==> config.mk <==
export PLATFORM = asap7
export DESIGN_NAME = uw_sync_insert
export DESIGN_NICKNAME = d
export VERILOG_FILES = /design/src/rtl/lrpt_sync_pkg.sv /design/src/rtl/uw_out_stage.sv /design/src/rtl/uw_sync_insert.sv
export SDC_FILE = /design/constraint.sdc
export NUM_CORES = 1
export LEC_CHECK = 0
export BUFFER_PORTS_ARGS = -buffer_cell BUFx4_ASAP7_75t_R
export CAP_MARGIN = 20
export CORE_UTILIZATION = 30
export CORNER = TC
export CTS_BUF_LIST = BUFx8_ASAP7_75t_R
export DETAILED_ROUTE_END_ITERATION = 7
export PLACE_DENSITY = 0.61
export SYNTH_ARGS = -nofsm -noshare
export SYNTH_HDL_FRONTEND = slang
export SYNTH_HIERARCHICAL = 1
export SYNTH_MINIMUM_KEEP_SIZE = 0
export SYNTH_SLANG_ARGS = --single-unit
==> constraint.sdc <==
# times in ps, capacitances in fF
create_clock -name clk -period 420 [get_ports clk]
set_clock_uncertainty 15 [all_clocks]
set_input_delay 21 -clock clk [delete_from_list [all_inputs] [get_ports clk]]
set_output_delay 21 -clock clk [all_outputs]
set_load 2 [all_outputs]
==> src/rtl/lrpt_sync_pkg.sv <==
// rtl/lrpt_sync_pkg.sv - shared unique-word constants and framer state type
package lrpt_sync_pkg;

  localparam logic [7:0] SYNC_WORD_DEF      = 8'h27;
  localparam int         SYNC_LEN_DEF       = 8;
  localparam int         BITS_PER_FRAME_DEF = 80;

  typedef enum logic [1:0] {
    IDLE,
    SYNC,
    PAYLOAD
  } uw_ins_state_t;

endpackage

==> src/rtl/uw_out_stage.sv <==
// rtl/uw_out_stage.sv - single-bit output register with sideband and slot_free
module uw_out_stage #(
  parameter int IDX_W = 7
) (
  input  logic             clk,
  input  logic             rst_in,
  input  logic             load,
  input  logic             data_d,
  input  logic             valid_d,
  input  logic             sof_d,
  input  logic             fill_d,
  input  logic [IDX_W-1:0] idx_d,
  input  logic             ready_in,
  output logic             data_out,
  output logic             valid_out,
  output logic             sof_out,
  output logic             fill_out,
  output logic [IDX_W-1:0] bit_idx,
  output logic             slot_free
);

  // The register may take a new bit when empty or when downstream drains it.
  assign slot_free = !valid_out || ready_in;

  // Load the whole bit plus sideband together; hold everything otherwise.
  always_ff @(posedge clk or posedge rst_in) begin
    if (rst_in) begin
      data_out  <= 1'b0;
      valid_out <= 1'b0;
      sof_out   <= 1'b0;
      fill_out  <= 1'b0;
      bit_idx   <= '0;
    end else if (load && slot_free) begin
      data_out  <= data_d;
      valid_out <= valid_d;
      sof_out   <= sof_d;
      fill_out  <= fill_d;
      bit_idx   <= idx_d;
    end
  end

endmodule

==> src/rtl/uw_sync_insert.sv <==
// rtl/uw_sync_insert.sv - unique-word framer; UW_SYNC_FILL_EN enables fill bits on underrun
module uw_sync_insert
  import lrpt_sync_pkg::*;
#(
  parameter int                  BITS_PER_FRAME = BITS_PER_FRAME_DEF,
  parameter int                  SYNC_LEN       = SYNC_LEN_DEF,
  parameter logic [SYNC_LEN-1:0] SYNC_WORD      = SYNC_WORD_DEF,
  parameter int                  FRAME_CNT_W    = 16,
  parameter logic                FILL_BIT       = 1'b0
) (
  input  logic                              clk,
  input  logic                              rst_in,
  input  logic                              data_in,
  input  logic                              valid_in,
  output logic                              ready_out,
  output logic                              data_out,
  output logic                              valid_out,
  input  logic                              ready_in,
  output logic                              sof_out,
  output logic                              fill_out,
  output logic [$clog2(BITS_PER_FRAME)-1:0] bit_idx,
  output logic [FRAME_CNT_W-1:0]            frame_cnt
);

  localparam int IDX_W = $clog2(BITS_PER_FRAME);
  localparam int SW    = (SYNC_LEN > 1) ? $clog2(SYNC_LEN) : 1;

  if (SYNC_LEN >= BITS_PER_FRAME) begin : g_bad_cfg
    $error("uw_sync_insert: SYNC_LEN must be smaller than BITS_PER_FRAME");
  end

  uw_ins_state_t    state, state_nx;
  logic [IDX_W-1:0] pos, pos_nx;
  logic             frame_done;
  logic             slot_free;
  logic             ld, ld_data, ld_valid, ld_sof, ld_fill;
  logic [IDX_W-1:0] ld_idx;
  logic [SW-1:0]    sync_sel;

  // Unique word goes out MSB first; pos is below SYNC_LEN whenever this is used.
  assign sync_sel  = SW'(SYNC_LEN - 1) - SW'(pos);
  assign ready_out = (state == PAYLOAD) && slot_free;

  // State, position and frame counter; a reset drops any partial frame.
  always_ff @(posedge clk or posedge rst_in) begin
    if (rst_in) begin
      state     <= IDLE;
      pos       <= '0;
      frame_cnt <= '0;
    end else begin
      state <= state_nx;
      pos   <= pos_nx;
      if (frame_done) frame_cnt <= frame_cnt + FRAME_CNT_W'(1);
    end
  end

  // Next state and output-stage load values.
  always_comb begin
    state_nx   = state;
    pos_nx     = pos;
    frame_done = 1'b0;
    ld         = 1'b0;
    ld_data    = 1'b0;
    ld_valid   = 1'b0;
    ld_sof     = 1'b0;
    ld_fill    = 1'b0;
    ld_idx     = pos;
    case (state)
      IDLE: begin
        if (valid_in) begin
          state_nx = SYNC;
          pos_nx   = '0;
        end
      end
      SYNC: begin
        if (slot_free) begin
          ld       = 1'b1;
          ld_data  = SYNC_WORD[sync_sel];
          ld_valid = 1'b1;
          ld_sof   = (pos == '0);
          pos_nx   = pos + IDX_W'(1);
          if (pos == IDX_W'(SYNC_LEN - 1)) state_nx = PAYLOAD;
        end
      end
      PAYLOAD: begin
        if (slot_free) begin
          ld = 1'b1;
          if (valid_in) begin
            ld_data  = data_in;
            ld_valid = 1'b1;
          end else begin
            // Underrun: the data value is only meaningful when flagged as fill.
            ld_data  = FILL_BIT;
`ifdef UW_SYNC_FILL_EN
            ld_valid = 1'b1;
            ld_fill  = 1'b1;
`else
            ld_valid = 1'b0;
`endif
          end
          // Position advances only for bits actually placed on the stream.
          if (ld_valid) begin
            if (pos == IDX_W'(BITS_PER_FRAME - 1)) begin
              pos_nx     = '0;
              state_nx   = SYNC;
              frame_done = 1'b1;
            end else begin
              pos_nx = pos + IDX_W'(1);
            end
          end
        end
      end
      default: state_nx = IDLE;
    endcase
  end

  uw_out_stage #(.IDX_W(IDX_W)) u_out (
    .clk       (clk),
    .rst_in    (rst_in),
    .load      (ld),
    .data_d    (ld_data),
    .valid_d   (ld_valid),
    .sof_d     (ld_sof),
    .fill_d    (ld_fill),
    .idx_d     (ld_idx),
    .ready_in  (ready_in),
    .data_out  (data_out),
    .valid_out (valid_out),
    .sof_out   (sof_out),
    .fill_out  (fill_out),
    .bit_idx   (bit_idx),
    .slot_free (slot_free)
  );

endmodule

* Word level (Yosys, flattened, before mapping)
Memory sizes are Yosys's and may differ from the RTL's.
Index checks and enable logic that the tools add are counted.
** Cells by class
- Add/sub/neg operators :: 3
- $mul :: 0
- Div/mod/pow operators :: 0
- $lt $le $gt $ge :: 1
- Eq/ne operators :: 10
- Shift-type cells :: 0
- Multiplexer cells :: 31
- Bitwise operators :: 0
- Reduce and logical (&&, ||, !) cells :: 10
** Operators with widths (number)
- $mux W7 :: 5
- $pmux W7 S3 :: 1
- $add A16 B1 Y16 const B :: 1
- $mux W1 :: 16
- $mux W2 :: 6
- $ne A2 B2 Y1 const B :: 4
- $add A7 B1 Y7 const B :: 1
- $eq A7 B3 Y1 const B :: 1
- $eq A7 B7 Y1 const B :: 1
- $logic_not A7 Y1 :: 1
- $pmux W2 S3 :: 1
- $reduce_and A6 Y1 :: 1
- $reduce_and A5 Y1 :: 1
- $lt A3 B4 Y1 const B :: 1
- $ne A2 B1 Y1 const B :: 2
- $pmux W1 S2 :: 2
- $reduce_bool A3 Y1 :: 1
- $sub A3 B3 Y3 const A :: 1
- $eq A2 B1 Y1 const B :: 1
- $eq A2 B2 Y1 const B :: 1
- $logic_and A1 B1 Y1 :: 2
- $logic_not A2 Y1 :: 1
- $reduce_or A2 Y1 :: 1
- $logic_not A1 Y1 :: 1
- $logic_or A1 B1 Y1 :: 1
** Storage, ports and cells
- Bits in registers :: 35
- Bits in latches :: 0
- Memory bits (writable) :: 0
- ROM bits :: 8
- Input bits :: 5
- Output and inout bits :: 28
- Word-level logic and storage cells :: 63
- Memories :: 1
** Memory list
- (name not given) :: depth 8, bits a word 1, rd ports 1, clocked after memory_dff 0, wr ports 0, line uw_sync_insert.sv:78 : ld_data = SYNC_WORD[sync_sel];

* Depth between registers and ports, before layout
Gate-level depths: netlist of run 1.
- Word-level depth :: 7
- Mapped depth :: 8
- Gate-level depth less buffers :: 7

* Modules after synthesis
The synthesis of run 1 kept the hierarchy.
** By module, submodules not included
- uw_sync_insert :: instances 1, cells an instance 148, area an instance 20.908 um^2, seq. area each 9.477 um^2
- uw_out_stage :: instances 1, cells an instance 50, area an instance 7.305 um^2, seq. area each 4.170 um^2

* Worst setup path before layout of run 1
No wires, ideal clock.
- Path type :: register to register
- From :: reg pos[1] (netlist: ld_idx[1])
- To :: reg frame_cnt[12]
- Setup time :: 26.8 ps
- Arrival time :: 311.2 ps
- Data required time :: 378.2 ps
- Path slack :: 67.0 ps
- Stages on the path, launching flop included :: 7
- Buffers on the path :: 1
- Period minus slack after synthesis :: 353.0 ps
- Path through :: DFFASRHQNx1 -> OR4x1 -> OR3x1 -> OR5x1 -> BUFx6f -> OR5x1 -> XNOR2x1
** Between the ends
- Word-level cells in the longest chain between the ends :: 5
** Ends and longest elaborated chain
- start: declaration :: line uw_sync_insert.sv:33 : logic [IDX_W-1:0] pos, pos_nx;
- start signal: assignment :: line uw_sync_insert.sv:52 : pos <= pos_nx;
- $eq A7 B7 Y1 :: line uw_sync_insert.sv:103 : if (pos == IDX_W'(BITS_PER_FRAME - 1)) begin
- $mux W1 :: line uw_sync_insert.sv:103
- $mux W1 :: line uw_sync_insert.sv:102 : if (ld_valid) begin
- $mux W1 :: line uw_sync_insert.sv:86 : if (slot_free) begin
- $mux W1 :: line uw_sync_insert.sv:68 : case (state)
- end signal: assignment :: line uw_sync_insert.sv:53 : if (frame_done) frame_cnt <= frame_cnt + FRAME_CNT_W'(1);
- end: declaration :: line uw_sync_insert.sv:22 : output logic [FRAME_CNT_W-1:0] frame_cnt
Every way passes these cells.
A chain may end at the register's enable or synchronous reset.

* Worst setup path in the final report of run 1
- From :: reg pos[2] (netlist: ld_idx[2])
- To :: reg frame_cnt[15]
The elaborated chain is that of the path after synthesis.

==> results.tsv, run 1 <==
metric	value	unit
WL final	469	µm
maximum capacitance violations	0	
post-synthesis adder-cell area fraction	0	%
largest net degree at the start of global routing	26	
combinational family with the most area after synthesis	simple AND/OR/NAND/NOR gates	
Max Fclk	2700	MHz
M2 WL	205	µm
via count	1833	
Initial DRC Count	29	
I/O pins	33	
Clock Latency Late Sink	48	ps
first-pass GRT wire length	764	µm
CTS tree	done	
H-tree levels	2	
Routed Antenna Nets	0	
vias in the first global route	1612	
pins over their slew limit	0	
die height	11.7	µm
CP Data Required Time	435	ps
WL per Instance	1.38	µm
core area	91.3	µm²
ant diodes	0	
number of remaining DRC errors	0	
clk buf depth	2	
DR WL M4	37	µm
final setup vio count	0	
Critical-path top delay cell	OR5x1	
Synth Instances	198	
port bufs	32	
overall global routing resource usage	4.30	%
worst-path cell chain	OR4x1, OR3x1, OR5x1, OR5x1, XNOR2x2	
GR M4 Demand/Resource	1.56	%
vias per cell	5.39	
Sequential cell area	13.6	µm²
fill count	498	
xor/xnor share of the synthesized area	8.06	%
Hold Path Class	primary input to asynchronous set/reset pin	
Initial Utilization	30.9	%
global route total overflow	0	
worst vdd ir	3590	µV
RePlAce Congestion	0.545	
Final period util	88.2	%
total placed cells including tap cells	330	
cell area after synthesis	28.2	µm²
Num CTS Buffers	5	
RSZ-0062 raised after global routing	false	
row cnt	35	
Tmin final	370	ps
multi-input logic area	12.0	µm²
Worst setup EP type	register	
busiest metal layer after global routing	M2	
CP dominant cell by count	OR5x1	
Num Clock Sinks	36	
RR Startpoint	ld_idx[2]	
Critical Path AT	385	ps
CP max stage delay	83	ps
Nets	274	
area grow syn2layout	26.7	%
P per Cell Area	12000	nW/µm²
Least-Margin Pin Slew	214	ps
outcome	complete, no violations	
M3 wire length	207	µm
Compound-Gate Fraction of Synth Area	12.4	%
M2 Track Usage GR	10.7	%
P_leak	24.1	nW
type of origin of the critical path	register	
Die Wd	11.7	µm
Tot Pwr	0.428	mW
worst slack, placed	52.1	ps
full die area	137	µm²
share of layout cells above drive strength 1	31.9	%
Crit Path Class	register to register	
post-route worst setup slack	49.7	ps
register area share after synthesis	48.4	%
clock-pin slew on the worst setup and hold paths	16	ps
CP Max Fanout	12	
Seq cells post-synth	36	
Final TNS setup	0	ps
HPWL after DPL	348	µm
Synth Area per Inst	0.142	µm²
Final Util	39.1	%
unique cell type count in the Yosys netlist	28	
drt pass-1 iters	4	
worst setup path startpoint	ld_idx[2]	
Layout Cells excl Fill	340	
post-synthesis simple-gate area fraction	22.2	%
yosys warns	33	
Slew HR	33.0	%
final hold vios	0	
clock root buffer	BUFx8	
GR Util M3	7.31	%
-- metal layers --
metal	share of wire, %	vias to the layer above
M2	44	982
M7	0	-
M5	4.1	0
M1	-	747
M6	0	0
M3	44	85
M4	7.9	19
-- state kept, by name, indices dropped and copies added (netlist names) --
signal           flops
state                2
u_out/bit_idx        7
u_out/fill_out       1
frame_cnt           16
u_out/sof_out        1
u_out/data_out       1
ld_idx               7
u_out/valid_out      1
-- metrics by stage --
| step | hold slack [ps] | cell area, µm² |
|---|---|---|
| 2_1_floorplan | 7.60 | 29.7 |
| 3_3_place_gp | 38.5 | 34.5 |
| 3_5_place_dp | 38.0 | 34.5 |
| 4_1_cts | 3.27 | 35.8 |
| 5_1_grt | 4.48 | 35.8 |
| 6_report | 2.47 | 35.8 |
-- final timing paths --
path / endpoint / cells past startpoint / slack [ps]
worst max-delay path: frame_cnt[15] / 5 / 50
worst min-delay path: u_out/bit_idx[5] / 3 / 2
worst max register to register: frame_cnt[15] / 5 / 50
worst min register to register: u_out/bit_idx[5] / 2 / 55
max in group asynchronous: frame_cnt[6] / 3 / 317
min in group clk: u_out/valid_out / 4 / 10
-- critical path, delay by kind of cell (launching register included) --
kind	cells	cell delay, ps
simple gates	4	237
xor+xnor	1	30
flops	1	69
-- cells in the mapped netlist --
master / number / area, µm²
AO22x1: 1 / 0.131
INVx1: 40 / 1.75
OR5x1: 5 / 0.583
TIELOx1: 1 / 0.0437
NOR3x1: 1 / 0.160
AND2x2: 7 / 0.612
AND3x1: 6 / 0.525
TIEHIx1: 2 / 0.0875
OR3x1: 8 / 0.700
AO21x1: 7 / 0.612
OR4x1: 10 / 1.02
DFFASRHQNx1: 36 / 13.6
NOR2x1: 4 / 0.350
OA211x2: 4 / 0.467
BUFx6f: 3 / 0.437
OR2x4: 1 / 0.117
AOI21x1: 2 / 0.233
BUFx2: 2 / 0.146
XNOR2x1: 2 / 0.350
XNOR2x2: 12 / 1.92
OAI21x1: 4 / 0.467
AND4x1: 2 / 0.204
BUFx3: 1 / 0.0875
AO221x1: 1 / 0.146
OA21x2: 14 / 1.43
AND5x1: 2 / 0.233
NAND2x1: 16 / 1.40
OR2x2: 4 / 0.350
-- cells by family (layout without fill, tap and decap cells) --
logic type      Yosys count  after routing
buf+inv                  46             84
other cells               3             37
xor+xnor                 14             14
simple gates             66             66
flops                    36             36
compound gates           33             33
-- area by class of cell --
cell class / instances / area share (%)
clock inverter: 3 / 0.612
sequential: 36 / 38.2
tie: 37 / 4.53
inverter: 40 / 4.89
multi-input combinational: 113 / 33.6
tap: 70 / 5.71
clock buffer: 5 / 2.45
timing repair buffer: 36 / 10.0
-- layout by cell type (no fill, tap or decap), drive strengths merged, types with 5 or more instances in the layout --
| cell | instances |
|---|---|
| AND2 | 7 |
| AND3 | 6 |
| AO21 | 7 |
| BUF | 41 |
| DFFASRHQN | 36 |
| INV | 43 |
| NAND2 | 16 |
| OA21 | 14 |
| OR2 | 5 |
| OR3 | 8 |
| OR4 | 10 |
| OR5 | 5 |
| TIEHI | 36 |
| XNOR2 | 14 |
-- power breakdown --
group          total, mW  leakage (nW)  switching [mW]  internal, mW
Clock             0.0801          1.42          0.0369        0.0432
Combinational      0.188          16.4          0.0880         0.100
Sequential         0.160          6.32          0.0283         0.132
-- timing repair --
action                    in CTS  in global routing
hold buffers                   2                  0
resized for setup              0                  0
hold endpoints to repair      12                  0
setup buffers                  0                  0
Power figures use the tool's default switching activity.
==> run 2: changes to the inputs <==
MAX_ROUTING_LAYER = M5   (was unset)
==> results.tsv, run 2 (same netlist as run 1, synthesis figures left out) <==
metric	value	unit
outcome	complete, no violations	
Hold Path Class	primary input to asynchronous set/reset pin	
overall global routing resource usage	5.62	%
DR WL M4	28	µm
Sequential cell area	13.6	µm²
drt pass-1 iters	3	
clk buf depth	2	
Critical Path AT	389	ps
hold slack	2.91	ps
Num Clock Sinks	36	
Tot Pwr	0.430	mW
commonest non-fill, non-tap cell in the layout	INVx1	
Die Wd	11.7	µm
number of remaining DRC errors	0	
worst-path cell chain	OR4x1, OR3x1, OR5x1, OR5x1, XNOR2x2	
multi-input logic area	12.0	µm²
largest net degree at the start of global routing	26	
share of layout cells above drive strength 1	31.9	%
Num CTS Buffers	5	
worst vdd ir	3280	µV
HPWL after DPL	353	µm
Crit Path Class	register to register	
CP dominant cell by count	OR5x1	
post-route worst setup slack	46.0	ps
row cnt	35	
max reg flops	16	
core area	91.3	µm²
Critical-path top delay cell	OR5x1	
CP max stage delay	86	ps
clock-pin slew on the worst setup and hold paths	16	ps
full die area	137	µm²
Clock power frac	18.7	%
Least-Margin Pin Slew	217	ps
Clock Latency Late Sink	47	ps
area grow syn2layout	26.7	%
commonest non-fill, non-tap cells in the layout	40 x INVx1, 36 x DFFASRHQNx1, 36 x TIEHIx1, 32 x BUFx4, 16 x NAND2x1	
global route total overflow	0	
Biggest register	frame_cnt	
Initial DRC Count	17	
M2 WL	214	µm
Final TNS setup	0	ps
P_leak	24.1	nW
Buf/Inv on CP	0	
port bufs	32	
Routed Antenna Nets	0	
sequential power share	37.2	%
maximum capacitance violations	0	
via count	1880	
Switch Pwr	0.155	mW
P_int	0.275	mW
Nets	274	
worst slack, placed	51.7	ps
top layer in use	M5	
RePlAce Congestion	0.583	
Sw Ratio	36.0	%
Max Fclk	2670	MHz
pins over their slew limit	0	
I/O pins	33	
fill count	493	
H-tree levels	2	
first-pass GRT wire length	765	µm
delay-heaviest family, CP	simple AND/OR/NAND/NOR gates	
Initial Utilization	30.9	%
final instance area	35.8	µm²
RSZ-0062 raised after global routing	false	
placed standard-cell area	34.5	µm²
CP Data Required Time	435	ps
Slew HR	32.2	%
type of origin of the critical path	register	
ant diodes	0	
Tmin final	374	ps
vias per cell	5.53	
CTS tree	done	
CP Max Fanout	12	
total placed cells including tap cells	330	
WL per Instance	1.42	µm
final setup vio count	0	
Final period util	89.1	%
Gate power share	44.1	%
WL final	484	µm
post-CTS sizing	0	
P per Cell Area	12000	nW/µm²
Final Util	39.1	%
Worst setup EP type	register	
Layout Cells excl Fill	340	
die height	11.7	µm
final hold vios	0	
vias in the first global route	1632	
M3 wire length	221	µm
clock root buffer	BUFx8	
-- run 2: path summary, 6_finish.rpt --
| kind | slack [ps] | end | from | cells past startpoint |
|---|---|---|---|---|
| min reg2reg | 55 | u_out/bit_idx[4] | u_out/bit_idx[4] | 2 |
| min in group clk | 10 | u_out/valid_out | ready_in | 4 |
| max reg2reg | 46 | frame_cnt[15] | ld_idx[2] | 5 |
| max in group asynchronous | 316 | frame_cnt[2] | rst_in | 3 |
| min | 3 | u_out/bit_idx[5] | rst_in | 3 |
| max | 46 | frame_cnt[15] | ld_idx[2] | 5 |
-- run 2: repair_timing --
item,4_1_cts,5_1_grt
endpoints found under the setup margin,0,0
endpoints found under the hold margin,12,0
setup buffers,0,0
hold buffers,2,0
-- run 2: area by class of cell --
| class | instances | area share [%] |
|---|---|---|
| flip-flops and latches | 36 | 38.2 |
| multi-input cells | 113 | 33.6 |
| repair buffers | 36 | 10.0 |
| well taps | 70 | 5.71 |
| inverters | 40 | 4.89 |
| tie cells | 37 | 4.53 |
| clock buffers | 5 | 2.45 |
| clock inverters | 3 | 0.612 |
-- run 2: per-layer routing --
| layer | vias up | track usage, % |
|---|---|---|
| M3 | 81 | 7.38 |
| M2 | 1038 | 10.8 |
| M4 | 15 | 1.29 |
| M6 | 0 | - |
| M5 | 0 | 1.86 |
| M7 | - | - |
| M1 | 746 | - |
-- run 2: worst register-to-register path, stage delays in order (launching register included) --
cell,delay (ps)
DFFASRHQNx1,70
OR4x1,58
OR3x1,38
OR5x1,86
OR5x1,60
XNOR2x2,30
-- run 2: power groups by stage --
| stage | clock, mW | sequential (mW) | combinational (mW) |
|---|---|---|---|
| final | 0.0803 | 0.160 | 0.190 |
| after global routing | 0.0844 | 0.162 | 0.199 |
| after CTS | 0.0823 | 0.160 | 0.190 |
| after detailed placement | 0 | 0.162 | 0.190 |
| after global placement | 0 | 0.162 | 0.189 |
| after floorplan | 0 | 0.160 | 0.151 |
==> run 3: changes to the inputs <==
CORE_UTILIZATION = 58   (was 30)
GPL_ROUTABILITY_DRIVEN = 0   (was unset)
PLACE_DENSITY = 0.94   (was 0.61)
==> results.tsv, run 3 (same netlist as run 1, synthesis figures left out) <==
metric	value	unit
outcome	complete, no violations	
type of origin of the critical path	register	
P_leak	24.2	nW
CP dominant cell by count	OR5x1	
full die area	80.5	µm²
drt pass-1 iters	2	
Initial DRC Count	47	
Final TNS setup	0	ps
share of layout cells above drive strength 1	31.9	%
Slew HR	35.6	%
Critical Path AT	388	ps
Clock Latency Late Sink	47	ps
CTS tree	done	
M3 wire length	242	µm
via count	1924	
maximum capacitance violations	0	
pins over their slew limit	0	
M2 WL	173	µm
vias per cell	6.01	
max reg flops	16	
WL per Instance	1.51	µm
CP Data Required Time	435	ps
Worst setup EP type	register	
Critical-path top delay cell	OR5x1	
worst-path cell chain	OR4x1, OR3x1, OR5x1, OR5x1, XNOR2x2	
ant diodes	0	
number of remaining DRC errors	0	
Nets	274	
Tmin final	373	ps
Die Wd	8.97	µm
Num Clock Sinks	36	
Tot Pwr	0.436	mW
Biggest register	frame_cnt	
clock root buffer	BUFx8	
DR WL M4	45	µm
Routed Antenna Nets	0	
RSZ-0062 raised after global routing	false	
port bufs	32	
Crit Path Class	register to register	
final hold vios	0	
clk buf depth	2	
clock-pin slew on the worst setup and hold paths	15	ps
commonest non-fill, non-tap cells in the layout	40 x INVx1, 36 x DFFASRHQNx1, 36 x TIEHIx1, 32 x BUFx4, 16 x NAND2x1	
worst vdd ir	3190	µV
CP max stage delay	84	ps
first-pass GRT wire length	796	µm
Max Fclk	2680	MHz
H-tree levels	2	
row cnt	25	
delay-heaviest family, CP	simple AND/OR/NAND/NOR gates	
Final Util	75.5	%
post-CTS sizing	0	
Hold Path Class	primary input to asynchronous set/reset pin	
Buf/Inv on CP	0	
fill count	218	
Num CTS Buffers	5	
final setup vio count	0	
core area	46.7	µm²
Initial Utilization	60.5	%
die height	8.97	µm
overall global routing resource usage	10.4	%
I/O pins	33	
WL final	482	µm
global route total overflow	0	
vias in the first global route	1751	
largest net degree at the start of global routing	26	
commonest non-fill, non-tap cell in the layout	INVx1	
area grow syn2layout	24.9	%
P per Cell Area	12400	nW/µm²
HPWL after DPL	361	µm
Least-Margin Pin Slew	206	ps
Final period util	88.9	%
CP Max Fanout	12	
==> run 3: final cells by class <==
cell class | count | area [µm²] | share of cell area, %
inverter | 40 | 1.75 | 4.96
clock inverter | 2 | 0.117 | 0.331
sequential | 36 | 13.6 | 38.7
tie | 37 | 1.62 | 4.59
clock buffer | 6 | 1.05 | 2.98
tap | 50 | 1.46 | 4.14
timing repair buffer | 36 | 3.59 | 10.2
multi-input combinational | 113 | 12.0 | 34.1
==> run 3: through the flow <==
stage	setup WS (ps)	cells	area, µm²	hold WS (ps)
finish	46.6	320	35.2	2.47
detailed placement	52.4	310	33.9	37.4
global placement	58.8	310	33.9	36.7
global route	35.7	320	35.2	3.51
CTS	47.3	320	35.2	2.17
floorplan	67.0	232	29.7	7.60
==> run 3: power by group <==
part	switching [mW]	internal, mW	total [mW]
Clock	0.0342	0.0495	0.0837
Combinational	0.0906	0.100	0.191
Sequential	0.0294	0.132	0.161
==> run 3: worst min-delay path, stage by stage <==
cell	delay, ps
BUFx2	15
BUFx4	25
INVx1	37
==> run 3: worst paths after layout <==
check                                  from          endpoint  slack (ps)  cells after the start
setup / recovery                  ld_idx[2]     frame_cnt[15]          47                      5
hold / removal                       rst_in  u_out/bit_idx[5]           2                      3
setup reg to reg                  ld_idx[2]     frame_cnt[15]          47                      5
hold reg to reg            u_out/bit_idx[5]  u_out/bit_idx[5]          56                      2
max in group asynchronous            rst_in          state[1]         320                      3
min in group clk                   ready_in   u_out/valid_out          10                      4
==> run 3: what timing repair did <==
action / CTS / global route
hold buffers: 2 / 0
setup buffers: 0 / 0
hold endpoints to repair: 12 / 0
==> run 3: per-layer routing <==
metal / GRT usage [%] / part of all wire [%] / up-vias
M2: 17.2 / 36 / 1035
M7: - / 0 / -
M3: 15.7 / 50 / 122
M4: 2.89 / 9.3 / 21
M6: - / 0 / 0
M5: 3.35 / 4.4 / 0
M1: - / - / 746
